===== src/rtl/histogram_builder.sv =====
// histogram_builder: scans PIXEL_COUNT 8-bit pixels from M1 and accumulates a
// 256-bin histogram in M2 bank {input_base_offset, bin}. Each pixel costs one
// read-modify-write of its bin, pipelined one pixel per cycle.
// Optional feature macro: HISTOGRAM_BUILDER_CLEAR_EN. When defined, the block
// zeroes all 256 bins of the selected bank before scanning. When undefined,
// start goes straight to the scan and the bins must already be zero.
// Handshake: start is a single-cycle request taken only while busy is low;
// busy stays high from acceptance through the done cycle, and done pulses once.
// The FSM state is held in state_q for observation.
`timescale 1ns/1ps
module histogram_builder #(
  parameter int PIXEL_COUNT = 65536,
  parameter int COUNT_W     = 20,
  parameter int M1_ADDR_W   = 20
) (
  input  logic                 clock,
  input  logic                 reset,
  input  logic                 start,
  input  logic                 input_base_offset,
  input  logic [7:0]           m1_read_data,
  output logic [M1_ADDR_W-1:0] m1_read_addr,
  input  logic [COUNT_W-1:0]   m2_read_data,
  output logic [8:0]           m2_read_addr,
  output logic [8:0]           m2_write_addr,
  output logic [COUNT_W-1:0]   m2_write_data,
  output logic                 m2_write_en,
  output logic                 busy,
  output logic                 done
);

  localparam logic [M1_ADDR_W-1:0] LAST_ADDR = M1_ADDR_W'(PIXEL_COUNT - 1);
  localparam logic [COUNT_W-1:0]   COUNT_MAX = {COUNT_W{1'b1}};

  typedef enum logic [2:0] {
    IDLE   = 3'd0,
    CLEAR  = 3'd1,
    RUN    = 3'd2,
    DRAIN  = 3'd3,
    FINISH = 3'd4
  } state_e;

  state_e state_q, state_d;

  // Job context and issue side
  logic                 bank_q, bank_d;
  logic [7:0]           clr_cnt_q, clr_cnt_d;
  logic [7:0]           clr_k_q, clr_k_d;
  logic                 clr_we_q, clr_we_d;
  logic [M1_ADDR_W-1:0] pix_cnt_q, pix_cnt_d;
  logic [M1_ADDR_W-1:0] m1_addr_q, m1_addr_d;

  // Pipeline: iss = M1 address presented, v1 = pixel/bin read, v2 = bin write
  logic                 iss_q, iss_d;
  logic                 v1_q, v2_q;
  logic [7:0]           pix2_q, pix2_d;
  logic                 fwd_v_q, fwd_v_d;
  logic [COUNT_W-1:0]   fwd_val_q, fwd_val_d;

  // Last driven values, so idle addresses/data hold instead of dropping to 0
  logic [8:0]           rd_hold_q, rd_hold_d;
  logic [8:0]           wr_addr_hold_q, wr_addr_hold_d;
  logic [COUNT_W-1:0]   wr_data_hold_q, wr_data_hold_d;

  logic [COUNT_W-1:0]   bin_count, bin_next;

  // Next-state logic: start is only looked at in IDLE, so requests while busy drop
  always_comb begin
    state_d = state_q;
    case (state_q)
      IDLE: begin
        if (start) begin
`ifdef HISTOGRAM_BUILDER_CLEAR_EN
          state_d = CLEAR;
`else
          state_d = RUN;
`endif
        end
      end
      CLEAR:  if (clr_cnt_q == 8'hFF) state_d = RUN;
      RUN:    if (pix_cnt_q == LAST_ADDR) state_d = DRAIN;
      // Last write is in flight when only stage 2 is still valid
      DRAIN:  if (v2_q && !v1_q && !iss_q) state_d = FINISH;
      FINISH: state_d = IDLE;
      default: state_d = IDLE;
    endcase
  end

  // Issue side: bank capture on acceptance, clear sweep, M1 address stream
  always_comb begin
    bank_d    = bank_q;
    clr_cnt_d = clr_cnt_q;
    clr_k_d   = clr_k_q;
    clr_we_d  = 1'b0;
    pix_cnt_d = pix_cnt_q;
    m1_addr_d = m1_addr_q;
    iss_d     = 1'b0;
    case (state_q)
      IDLE: begin
        if (start) begin
          bank_d    = input_base_offset;
          clr_cnt_d = 8'd0;
          pix_cnt_d = '0;
        end
      end
      CLEAR: begin
        clr_we_d  = 1'b1;
        clr_k_d   = clr_cnt_q;
        clr_cnt_d = clr_cnt_q + 8'd1;
      end
      RUN: begin
        iss_d     = 1'b1;
        m1_addr_d = pix_cnt_q;
        pix_cnt_d = pix_cnt_q + M1_ADDR_W'(1);
      end
      default: ;
    endcase
  end

  // Read-modify-write datapath. M2 returns pre-write data on a same-cycle
  // read/write collision, so the value written alongside a matching read is
  // captured and used in place of m2_read_data one cycle later.
  always_comb begin
    bin_count      = fwd_v_q ? fwd_val_q : m2_read_data;
    bin_next       = (bin_count == COUNT_MAX) ? bin_count : bin_count + COUNT_W'(1);
    pix2_d         = v1_q ? m1_read_data : pix2_q;
    fwd_v_d        = v1_q && v2_q && (m1_read_data == pix2_q);
    fwd_val_d      = bin_next;
    rd_hold_d      = m2_read_addr;
    wr_addr_hold_d = m2_write_addr;
    wr_data_hold_d = m2_write_data;
  end

  assign m1_read_addr  = m1_addr_q;
  assign m2_read_addr  = v1_q ? {bank_q, m1_read_data} : rd_hold_q;
  assign m2_write_en   = clr_we_q | v2_q;
  assign m2_write_addr = clr_we_q ? {bank_q, clr_k_q} :
                         v2_q     ? {bank_q, pix2_q}  : wr_addr_hold_q;
  assign m2_write_data = clr_we_q ? '0 :
                         v2_q     ? bin_next : wr_data_hold_q;
  assign busy          = (state_q != IDLE);
  assign done          = (state_q == FINISH);

  // FSM state register
  always_ff @(posedge clock or posedge reset) begin
    if (reset) state_q <= IDLE;
    else       state_q <= state_d;
  end

  // Datapath registers; reset drops all valids so an aborted job writes nothing more
  always_ff @(posedge clock or posedge reset) begin
    if (reset) begin
      bank_q         <= 1'b0;
      clr_cnt_q      <= 8'd0;
      clr_k_q        <= 8'd0;
      clr_we_q       <= 1'b0;
      pix_cnt_q      <= '0;
      m1_addr_q      <= '0;
      iss_q          <= 1'b0;
      v1_q           <= 1'b0;
      v2_q           <= 1'b0;
      pix2_q         <= 8'd0;
      fwd_v_q        <= 1'b0;
      fwd_val_q      <= '0;
      rd_hold_q      <= 9'd0;
      wr_addr_hold_q <= 9'd0;
      wr_data_hold_q <= '0;
    end else begin
      bank_q         <= bank_d;
      clr_cnt_q      <= clr_cnt_d;
      clr_k_q        <= clr_k_d;
      clr_we_q       <= clr_we_d;
      pix_cnt_q      <= pix_cnt_d;
      m1_addr_q      <= m1_addr_d;
      iss_q          <= iss_d;
      v1_q           <= iss_q;
      v2_q           <= v1_q;
      pix2_q         <= pix2_d;
      fwd_v_q        <= fwd_v_d;
      fwd_val_q      <= fwd_val_d;
      rd_hold_q      <= rd_hold_d;
      wr_addr_hold_q <= wr_addr_hold_d;
      wr_data_hold_q <= wr_data_hold_d;
    end
  end

endmodule


===== config.mk =====
export PLATFORM = ihp-sg13g2
export DESIGN_NAME = histogram_builder
export DESIGN_NICKNAME = d
export VERILOG_FILES = /design/src/rtl/histogram_builder.sv
export SDC_FILE = /design/constraint.sdc
export NUM_CORES = 1
export LEC_CHECK = 0
export BUFFER_PORTS_ARGS = -buffer_cell sg13g2_buf_2
export CAP_MARGIN = 20
export CORE_ASPECT_RATIO = 0.7
export CORE_MARGIN = 30
export CORE_UTILIZATION = 40
export CTS_CLUSTER_SIZE = 5
export DETAILED_ROUTE_END_ITERATION = 8
export SLEW_MARGIN = 20
export SYNTH_ARGS = -nofsm -noshare
export SYNTH_HDL_FRONTEND = slang
export SYNTH_SLANG_ARGS = --single-unit

===== constraint.sdc =====
create_clock -name clock -period 4.3 [get_ports clock]
set_input_delay 0.86 -clock clock [delete_from_list [all_inputs] [get_ports clock]]
set_output_delay 0.86 -clock clock [all_outputs]
set_load 0.05 [all_outputs]

==> metrics.yaml, run 1 <==
timing:
  fmax_ghz: 0.307
  slew_viol_final: 0
  whs_ns: 0.207
  slew_headroom_pct: 87.5
  setup_viol: 0
  worst-slew-pin-transition_ns: 0.314
  hold_violations: 0
  grt_setup_unrepaired: "false"
  period_minus_slack_ns: 3.26
  fin_ws_ns: 1.04
  fin_crit_sh_pct: 75.8
  finClkSkew_ns: 0.0134
  drv_fanout: 1
  fin_tns_setup_ns: 0
worst_setup_path:
  crit_fanout: 8
  cp.arrival_ns: 2.40
  crit_family: "simple AND/OR/NAND/NOR gates"
  crit_top_cell: "buf_1"
  path_class: "reg2out"
  critPathBufInv: 4
  required_ns: 3.44
  r2r_slack_ns: 2.30
  start_kind: "flip-flop"
  slowest_stage: "or3_1"
  end_kind: "output port"
  cp_slowest_stage_delay_ns: 0.28
  rr_worst_depth: 9
  cp.depth: 10
  crit_chain: "buf_1, buf_1, nand3b_1, nand2_2, nand4_1, or3_1, buf_1, and2_2, a21oi_1, buf_2"
floorplan:
  fp.dieArea_um2: 52900
  dieWidth_um: 262
  io_pins: 93
  fp.dieH_um: 202
  start_util_pct: 40.6
  tap_cells: 0
  rows: 37
  core-area_um2: 28300
power_and_ir_drop:
  power.total_mw: 3.32
  pwr_density_cell_nw_per_um2: 241
  switching_share_pct: 16.5
  pwr-share-clk_pct: 46.8
  switching_power_uw: 548
  p_int_mw: 2.77
  ir_worst_vdd_v: 0.00573
  pwr-share-seq_pct: 49.1
  power_frac_comb_pct: 4.1
  p_leak_nw: 1010
finish:
  mostFrequentLayoutCell: "dfrbpq_1"
  num-nets-final: 794
  final_core_util_pct: 48.7
  antenna_cells: 0
  fillers: 1591
  final_layout_size_suffix_gt1_share_pct: 20.2
  layout_common_cells: "131 x dfrbpq_1, 92 x buf_2, 68 x o21ai_1"
  area_growth_syn_to_layout_pct: 20.1
yosys:
  yosys_warnings: 1
  syn_nets: 635
  syn_area_per_cell_um2: 19.0
  ys_ff_latch: 131
  synthesis.area_um2: 11500
  seq_area_frac_synth_pct: 56.0
  synth_cell_types: 35
  synthCells: 603
outcome:
  outcome: "complete, but fails checks"
  violations: "max-fanout violations"
clock_network:
  cts.repair.resized: 0
  clk_pin_slew_ns: 0.02
  cts_buffers: 49
  root_buffer: "buf_8"
  holdBufCountCts: 0
  clock_sinks: 131
  cts_buffer_depth: 3
  postCtsSetupBuffers: 0
  cts_tree: "built"
  cts.htree.levels: 5
  insertion_delay_ns: 0.37
routing:
  drtPass1Iterations: 7
  routed_wl_um: 23000
  drt_iter0_drc: 225
  vias: 4799
  via_per_inst: 6.29
  post_drt_wl_per_cell_um: 30.1
  route.antenna.remaining_nets: 0
  post-route-drc-count: 0
global_route:
  grt_first_pass_wirelength_um: 35500
  grt_max_degree: 17
  gr-total-overflow: 0
  track_usage_pct: 5.69
  grt_antenna_before_repair: 0
  grt_pass1_vias: 5142
placement:
  port_buffers: 92
  place_ws_ns: 1.11
  dp_hpwl_um: 17700
  gp_congestion: 0.528
run:
  max_cap_violations: 0
hold_path:
  hp-class: "reg2reg"
  hold_path_depth: 0
[synth_stat cells, drive strengths merged]
cell | n | area share (%)
nand4 | 13 | 1.2
buf | 37 | 3.8
xor2 | 12 | 1.5
dfrbpq | 131 | 56
inv | 19 | 0.90
mux2 | 57 | 9.0
and2 | 19 | 1.5
nand3b | 5 | 0.55
nor3 | 14 | 1.2
a22oi | 2 | 0.19
or3 | 1 | 0.11
nand2b | 6 | 0.47
nand2 | 59 | 3.8
a21o | 7 | 0.78
nand3 | 32 | 2.5
nor4 | 7 | 0.76
a221oi | 2 | 0.25
a21oi | 29 | 2.3
and4 | 5 | 0.63
or2 | 3 | 0.24
nor2b | 16 | 1.5
nor2 | 32 | 2.1
xnor2 | 19 | 2.4
o21ai | 68 | 5.4
and3 | 8 | 0.89
[power by group through the flow]
| stage | clock (mW) | combinational (mW) | sequential, mW |
|---|---|---|---|
| 6_report | 1.55 | 0.137 | 1.63 |
| 5_1_grt | 1.63 | 0.148 | 1.63 |
| 4_1_cts | 1.57 | 0.139 | 1.63 |
| 3_5_place_dp | 0 | 0.137 | 1.64 |
| 3_3_place_gp | 0 | 0.134 | 1.64 |
| 2_1_floorplan | 0 | 0.0892 | 1.65 |
[logic make-up after synthesis]
group           Yosys count  share of synthesized area [%]
compound gates          108                           8.89
buf+inv                  56                           4.69
flops                   131                           56.0
xor+xnor                 31                           3.93
simple gates            220                           17.5
mux                      57                           9.02
[final timing paths]
path / startpoint / endpoint
setup / recovery: fwd_v_q / m2_write_data[17]
hold / removal: iss_q / v1_q
setup reg to reg: fwd_v_q / wr_data_hold_q[17]
hold reg to reg: iss_q / v1_q
max in group asynchronous: reset / pix2_q[2]
min in group asynchronous: reset / m1_read_addr[5]
[per-layer routing]
layer,part of all wire (%),vias to the layer above,GRT usage [%],wire (um)
Metal5,0,-,0,0
Metal4,1.3,0,0,305
Metal3,47,65,9.90,10900
Metal2,51,2226,13.2,11800
Metal1,-,2508,-,-
[cell type report]
| type | count | area [um2] | share of cell area (%) |
|---|---|---|---|
| flip-flops and latches | 131 | 6420 | 46.6 |
| multi-input cells | 416 | 4510 | 32.7 |
| clock buffers | 49 | 1500 | 10.9 |
| repair buffers | 145 | 1220 | 8.85 |
| inverters | 19 | 103 | 0.751 |
| clock inverters | 3 | 16.3 | 0.119 |
[through the flow]
stage / instances / area (um2)
2_1_floorplan: 603 / 11500
6_report: 763 / 13800
3_5_place_dp: 711 / 12200
5_1_grt: 763 / 13800
4_1_cts: 763 / 13800
3_3_place_gp: 711 / 12200
[flip-flops by register name, summed over array words and instances, names as in the netlist, 3 cells and up]
| signal | flops |
|---|---|
| wr_data_hold_q | 20 |
| fwd_val_q | 20 |
| m1_read_addr | 20 |
| wr_addr_hold_q | 9 |
| clr_k_q | 8 |
| state_q | 3 |
| rd_hold_q | 9 |
| clr_cnt_q | 8 |
| pix2_q | 8 |
| pix_cnt_q | 20 |
[worst register-to-register path, delay by kind of cell (launching register included)]
kind | cells | stage delay [ns]
buf+inv | 3 | 0.52
flops | 1 | 0.22
compound gates | 1 | 0.11
simple gates | 5 | 1.01
Power figures use the tool's default switching activity.
==> run 2, diff against run 1 <==
Clock period 4.3 ns to 2.9 ns, I/O delays scaled along.
==> metrics.yaml, run 2 (synthesis gave the netlist of run 1 again) <==
outcome:
  outcome: "complete, but fails checks"
  violations: "max-fanout violations"
finish:
  fillers: 1572  # -1.2%
  fin_cells: 769  # +0.79%
  antenna_cells: 0  # unchanged
  area_growth_syn_to_layout_pct: 20.6
  multiInputGateArea_um2: 4510  # about the same
  mostFrequentLayoutCell: "dfrbpq_1"
  layout_common_cells: "131 x dfrbpq_1, 94 x buf_2, 68 x o21ai_1"
  regArea_um2: 6420  # unchanged
  num-nets-final: 800  # +0.76%
  final_layout_size_suffix_gt1_share_pct: 20.7  # +0.49 points
routing:
  post_drt_wl_per_cell_um: 30.2  # +0.24%
  drt_iter0_drc: 204  # -9.3%
  post-route-drc-count: 0  # unchanged
  via_per_inst: 6.36  # +1.1%
  drtPass1Iterations: 5  # -2
  route.antenna.remaining_nets: 0  # unchanged
  vias: 4888  # +1.9%
  routed_wl_um: 23200  # +1.0%
worst_setup_path:
  required_ns: 2.32  # -1.12 ns
  path_class: "reg2out"
  r2r_start: "fwd_v_q"
  crit_fanout: 8  # unchanged
  end_kind: "output port"
  r2r_slack_ns: 1.14  # -1.16 ns
  rr_worst_depth: 9  # unchanged
  start_kind: "flip-flop"
  cp.arrival_ns: 2.16  # -0.24 ns
  r2r_end: "wr_data_hold_q[5]"
hold_path:
  hold_end: "v1_q"
  hp-class: "reg2reg"
  min_from: "iss_q"
  hold_path_depth: 0  # unchanged
floorplan:
  dieWidth_um: 262  # unchanged
  fp.dieArea_um2: 52900  # unchanged
  rows: 37  # unchanged
  tap_cells: 0  # unchanged
  start_util_pct: 40.6  # unchanged
  core-area_um2: 28300  # unchanged
  fp.dieH_um: 202  # unchanged
  io_pins: 93  # unchanged
timing:
  hold_violations: 0  # unchanged
  slew_headroom_pct: 87.4  # -0.12 points
  fin_tns_setup_ns: 0  # unchanged
  period_minus_slack_ns: 2.74
  finClkSkew_ns: 0.0102  # -0.00317 ns
  setup_viol: 0  # unchanged
  fmax_ghz: 0.365
  slew_viol_final: 0  # unchanged
  fin_crit_sh_pct: 94.5
  worst-slew-pin-transition_ns: 0.317  # +0.00305 ns
  drv_fanout: 1  # unchanged
clock_network:
  cts_buffer_depth: 3  # unchanged
  clock_sinks: 131  # unchanged
  holdBufCountCts: 0  # unchanged
  cts_tree: "built"
  cts.htree.levels: 5  # unchanged
  cts_buffers: 49  # unchanged
  clk_pin_slew_ns: 0.02  # about the same
  root_buffer: "buf_8"
  insertion_delay_ns: 0.37  # about the same
global_route:
  track_usage_pct: 5.75  # +0.052 points
  grt_pass1_vias: 5112  # -0.58%
  gr-total-overflow: 0  # unchanged
  grt_antenna_before_repair: 0  # unchanged
  grt_max_degree: 17  # unchanged
  grt_first_pass_wirelength_um: 35800  # +0.79%
power_and_ir_drop:
  ir_worst_vdd_v: 0.0112  # +96%
  p_leak_nw: 1000  # -0.65%
  pwr_density_cell_nw_per_um2: 356  # +47%
placement:
  gp_congestion: 0.526  # -0.36%
  dp.cells: 713  # +0.28%
  dp_hpwl_um: 17900  # +1.3%
  port_buffers: 92  # unchanged
run:
  max_cap_violations: 0  # unchanged
[run 2: changes by cell type in the layout (fill, tap and decap cells not counted)]
cell / previous run / this run
buf_2: 92 / 94
and2_1: 18 / 17
buf_1: 53 / 57
or3_1: 1 / 0
and2_2: 1 / 2
or3_2: 0 / 1
inv_1: 22 / 21
inv_2: 0 / 1
[run 2: layout make-up]
class / count / share of cell area [%]
flip-flops and latches: 131 / 46.4
multi-input cells: 416 / 32.6
inverters: 19 / 0.761
clock inverters: 3 / 0.118
repair buffers: 151 / 9.16
clock buffers: 49 / 10.9
[run 2: stage by stage]
stage	power (mW)	area (um2)	hold slack, ns	utilization (%)	worst slack [ns]
6_report	4.91	13800	0.205	48.9	0.158
5_1_grt	5.04	13800	0.209	48.9	-0.0138
4_1_cts	4.94	13800	0.207	48.8	0.0233
3_5_place_dp	2.64	12300	0.200	43.4	0.314
3_3_place_gp	2.63	12300	0.195	43.4	0.389
2_1_floorplan	2.56	11500	0.191	-	0.410
[run 2: how the worst max path moves through the flow]
stage                                 from                 to  slack (ns)  depth (start not counted)
final                              fwd_v_q   m2_write_data[5]        0.16                         10
after global routing               fwd_v_q  m2_write_data[16]       -0.01                          9
after CTS                          fwd_v_q   m2_write_data[2]        0.02                         10
after detailed placement  m2_read_data[18]   m2_write_data[2]        0.31                          9
after global placement    m2_read_data[18]   m2_write_data[5]        0.39                          9
after floorplan            m2_read_data[2]  m2_write_data[15]        0.41                          7
[run 2: metal layers]
metal | share of wire [%] | track usage [%] | wire (um) | vias up
Metal5 | 0 | 0 | 0 | -
Metal4 | 1.3 | 0.0400 | 292 | 0
Metal3 | 46 | 9.59 | 10800 | 58
Metal2 | 52 | 13.7 | 12200 | 2307
Metal1 | - | - | - | 2523
[run 2: what timing repair did]
action                                  CTS  global route
endpoints found under the setup margin    0            13
endpoints found under the hold margin     0             0
setup buffers                             0             4
gates resized for setup                   0             4
[run 2: report_power, final]
part	internal [mW]	switching, mW
sequential	2.40	0.0152
clock	1.63	0.659
combinational	0.0725	0.130
[run 2: worst max-delay path, stage by stage, from the launching register on]
cell and delay (ns):
dfrbpq_1 0.24, buf_2 0.15, buf_1 0.14, nor2b_1 0.12, nand4_1 0.18, and2_2 0.17
or3_2 0.26, buf_1 0.16, nand3_1 0.07, nor2b_2 0.13, buf_2 0.16
==> run 3, diff against run 2 <==
Settings changed: ABC_AREA from default to 1.
==> metrics.yaml, run 3 <==
routing:
  drt_iter0_drc: 200  # -2.0%
  vias: 4833  # -1.1%
  wl_metal3_um: 10000  # -6.6%
  drtPass1Iterations: 4  # -1
  routed_wl_um: 22300  # -4.0%
  via_per_inst: 5.73  # -9.8%
  wl_metal2_um: 11900  # -2.5%
  post-route-drc-count: 0  # unchanged
  route.antenna.remaining_nets: 0  # unchanged
  post_drt_wl_per_cell_um: 26.5  # -12%
  wl_metal4_um: 388  # +33%
finish:
  fin_cells: 843  # +9.6%
  mostFrequentLayoutCell: "dfrbpq_1"
  final_layout_size_suffix_gt1_share_pct: 26.8  # +6.1 points
  num-nets-final: 874  # +9.3%
  area_growth_syn_to_layout_pct: 30.3
  fillers: 1440  # -8.4%
  layout_common_cells: "130 x dfrbpq_1, 84 x nand2_1, 82 x buf_1"
  antenna_cells: 0  # unchanged
global_route:
  grt_antenna_before_repair: 0  # unchanged
  gr-total-overflow: 0  # unchanged
  grt_first_pass_wirelength_um: 34200  # -4.4%
  grt_max_degree: 17  # unchanged
  grt_pass1_vias: 5125  # +0.25%
  track_usage_pct: 5.88  # +0.13 points
clock_network:
  cts_buffer_depth: 3  # unchanged
  cts_tree: "built"
  holdBufCountCts: 0  # unchanged
  clock_sinks: 131  # unchanged
  clk_pin_slew_ns: 0.02  # about the same
  insertion_delay_ns: 0.37  # about the same
  cts.htree.levels: 5  # unchanged
  root_buffer: "buf_8"
  cts_buffers: 49  # unchanged
timing:
  fmax_ghz: 0.340  # -6.9%
  finClkSkew_ns: 0.00963  # -0.000610 ns
  hold_violations: 0  # unchanged
  setup_viol: 19  # +19
  grt_setup_unrepaired: "true"
  whs_ns: 0.219  # +0.0140 ns
  period_minus_slack_ns: 2.94  # +0.203 ns
  fin_crit_sh_pct: 102  # +7.0 points
  worst-slew-pin-transition_ns: 0.481  # +0.164 ns
  fin_tns_setup_ns: -0.608  # -0.608 ns
  fin_ws_ns: -0.0443  # -0.203 ns
  drv_fanout: 1  # unchanged
  slew_headroom_pct: 80.8  # -6.5 points
  slew_viol_final: 0  # unchanged
yosys:
  synth.most_common_cell: "dfrbpq_1"
  ys_ff_latch: 131  # unchanged
  synth.top_cell.area_share_pct: 59.8  # +3.8 points
  synth_flop_cell: "dfrbpq_1"
  synth_area_leader_cell: "dfrbpq_1"
  syn_nets: 664  # +4.6%
  seq_area_frac_synth_pct: 59.8  # +3.8 points
  synth_common_cells: "131 x dfrbpq_1, 126 x nand2_1, 81 x inv_1, 79 x o21ai_1, 41 x nor2_1"
  syn_area_per_cell_um2: 17.0  # -11%
  synthCells: 632  # +4.8%
  synthesis.area_um2: 10700  # -6.3%
  yosys_warnings: 1  # unchanged
  synth_cell_types: 27  # -23%
  synth.area.top_cells: "dfrbpq_1 60%, nand2_1 8.5%, o21ai_1 6.7%, inv_1 4.1%, nor2_1 2.8%"
power_and_ir_drop:
  p_int_mw: 4.16  # +1.2%
  switching_share_pct: 16.9  # +0.57 points
  pwr-share-seq_pct: 48.6  # -0.6 points
  power_frac_comb_pct: 5.3  # +1.2 points
  pwr_density_cell_nw_per_um2: 358  # +0.65%
  pwr-share-clk_pct: 46.1  # -0.6 points
  p_leak_nw: 907  # -9.6%
  switching_power_uw: 848  # +5.4%
  ir_worst_vdd_v: 0.00573  # -49%
worst_setup_path:
  critPathBufInv: 4  # unchanged
  rr_worst_depth: 15  # +6
  crit_fanout: 7  # -1
  slowest_stage: "dfrbpq_2"
  path_class: "reg2out"
  cp.arrival_ns: 2.36  # +0.20 ns
  r2r_slack_ns: 0.66  # -0.48 ns
  crit_family: "simple AND/OR/NAND/NOR gates"
  crit_chain: "nand2_1, and2_2, nor3_2, nand4_1, nor3_2, nand4_1, buf_2, nor3_2, nand3_1, nor3_2, nand3_1, buf_4, buf_8, nand2_2, nand2_2, nand2_2, buf_8"
  crit_top_cell: "nor3_2"
  end_kind: "output port"
  start_kind: "flip-flop"
  r2r_end: "state_q[1]"
  required_ns: 2.32  # about the same
  cp.depth: 17  # +7
  cp_slowest_stage_delay_ns: 0.28  # +0.02 ns
  r2r_start: "pix_cnt_q[0]"
placement:
  gp_congestion: 0.533  # +1.3%
  dp.cells: 766  # +7.4%
  dp_hpwl_um: 16700  # -6.6%
  port_buffers: 92  # unchanged
floorplan:
  fp.dieArea_um2: 50400  # -4.7%
  rows: 36  # -2.7%
  start_util_pct: 40.4  # -0.18 points
  fp.dieH_um: 197  # -2.3%
  dieWidth_um: 256  # -2.5%
  tap_cells: 0  # unchanged
  io_pins: 93  # unchanged
  core-area_um2: 26600  # -5.9%
hold_path:
  min_from: "iss_q"
  hold_path_depth: 0  # unchanged
  hp-class: "reg2reg"
  hold_end: "v1_q"
outcome:
  outcome: "complete, but fails checks"
  violations: "max-fanout violations, negative setup slack"
run:
  max_cap_violations: 0  # unchanged
==> run 3: cell count changes after synthesis, moves of 11 or more <==
cell / previous run / this run
xor2_1: 12 / 1
inv_1: 19 / 81
nor2_1: 30 / 41
a21oi_1: 29 / 17
and2_1: 18 / 3
o21ai_1: 68 / 79
mux2_1: 57 / 7
nand2_2: 1 / 22
nand3_1: 32 / 13
nand2_1: 58 / 126
nand2b_1: 6 / 26
==> run 3: how the worst max path moves through the flow <==
stage | from | to | slack (ns)
final | fwd_v_q | m2_write_data[1] | -0.04
after CTS | fwd_v_q | m2_write_data[9] | -0.07
after detailed placement | m2_read_data[1] | m2_write_data[2] | -0.05
after global placement | m2_read_data[2] | m2_write_data[2] | 0.03
after floorplan | m2_read_data[0] | m2_write_data[8] | -0.09
after global routing | fwd_v_q | m2_write_data[19] | -0.26
==> run 3: layout make-up <==
cell class | instances | area [um2] | area share [%]
clock buffer | 49 | 1500 | 10.8
timing repair buffer | 184 | 1870 | 13.4
multi-input combinational | 394 | 3710 | 26.5
sequential | 131 | 6420 | 45.9
clock inverter | 3 | 16.3 | 0.117
inverter | 82 | 464 | 3.32
==> run 3: routing by layer <==
layer / track usage [%] / share of wire (%) / up-vias
Metal1: - / - / 2564
Metal2: 14.0 / 53 / 2170
Metal3: 9.93 / 45 / 99
Metal4: 0 / 1.7 / 0
Metal5: 0 / 0 / -
==> run 3: cells by family after synthesis <==
| group | Yosys count | share of synthesized area (%) |
|---|---|---|
| simple gates | 264 | 20.3 |
| xor+xnor | 12 | 1.62 |
| mux | 7 | 1.18 |
| compound gates | 111 | 10.0 |
| buf+inv | 107 | 7.12 |
| flops | 131 | 59.8 |
==> run 3: stage by stage <==
stage	total power, mW	cell area, um2	utilization, %	setup slack, ns
floorplan	2.60	10800	-	-0.0896
global placement	2.67	11900	44.6	0.0313
detailed placement	2.67	11900	44.6	-0.0473
CTS	5.02	13900	52.2	-0.0730
global route	5.14	14000	52.6	-0.263
finish	5.00	14000	52.6	-0.0443
==> run 3: timing repair <==
action | 4_1_cts | 5_1_grt
gates resized for setup | 63 | 10
setup buffers | 17 | 12
setup endpoints to repair | 20 | 20
pin swaps | 8 | 15
hold endpoints to repair | 0 | 0
==> run 3: power by group through the flow <==
stage | clock (mW) | combinational (mW) | sequential (mW)
4_1_cts | 2.33 | 0.259 | 2.43
5_1_grt | 2.42 | 0.285 | 2.44
2_1_floorplan | 0 | 0.139 | 2.46
3_5_place_dp | 0 | 0.225 | 2.45
3_3_place_gp | 0 | 0.222 | 2.45
6_report | 2.31 | 0.264 | 2.43
==> run 3: worst register-to-register path, stage by stage (launching register included) <==
cell and delay (ns):
dfrbpq_1 0.21, nand2_1 0.10, nor3_1 0.17, nand4_1 0.20, nor2_1 0.10, nand4_1 0.25, nor2b_1 0.10, nand2_1 0.13
nor2_1 0.14, nand2_1 0.09, nor2_1 0.13, inv_1 0.07, nand2_1 0.08, nand3_1 0.18, nor3_1 0.13, a21oi_1 0.05
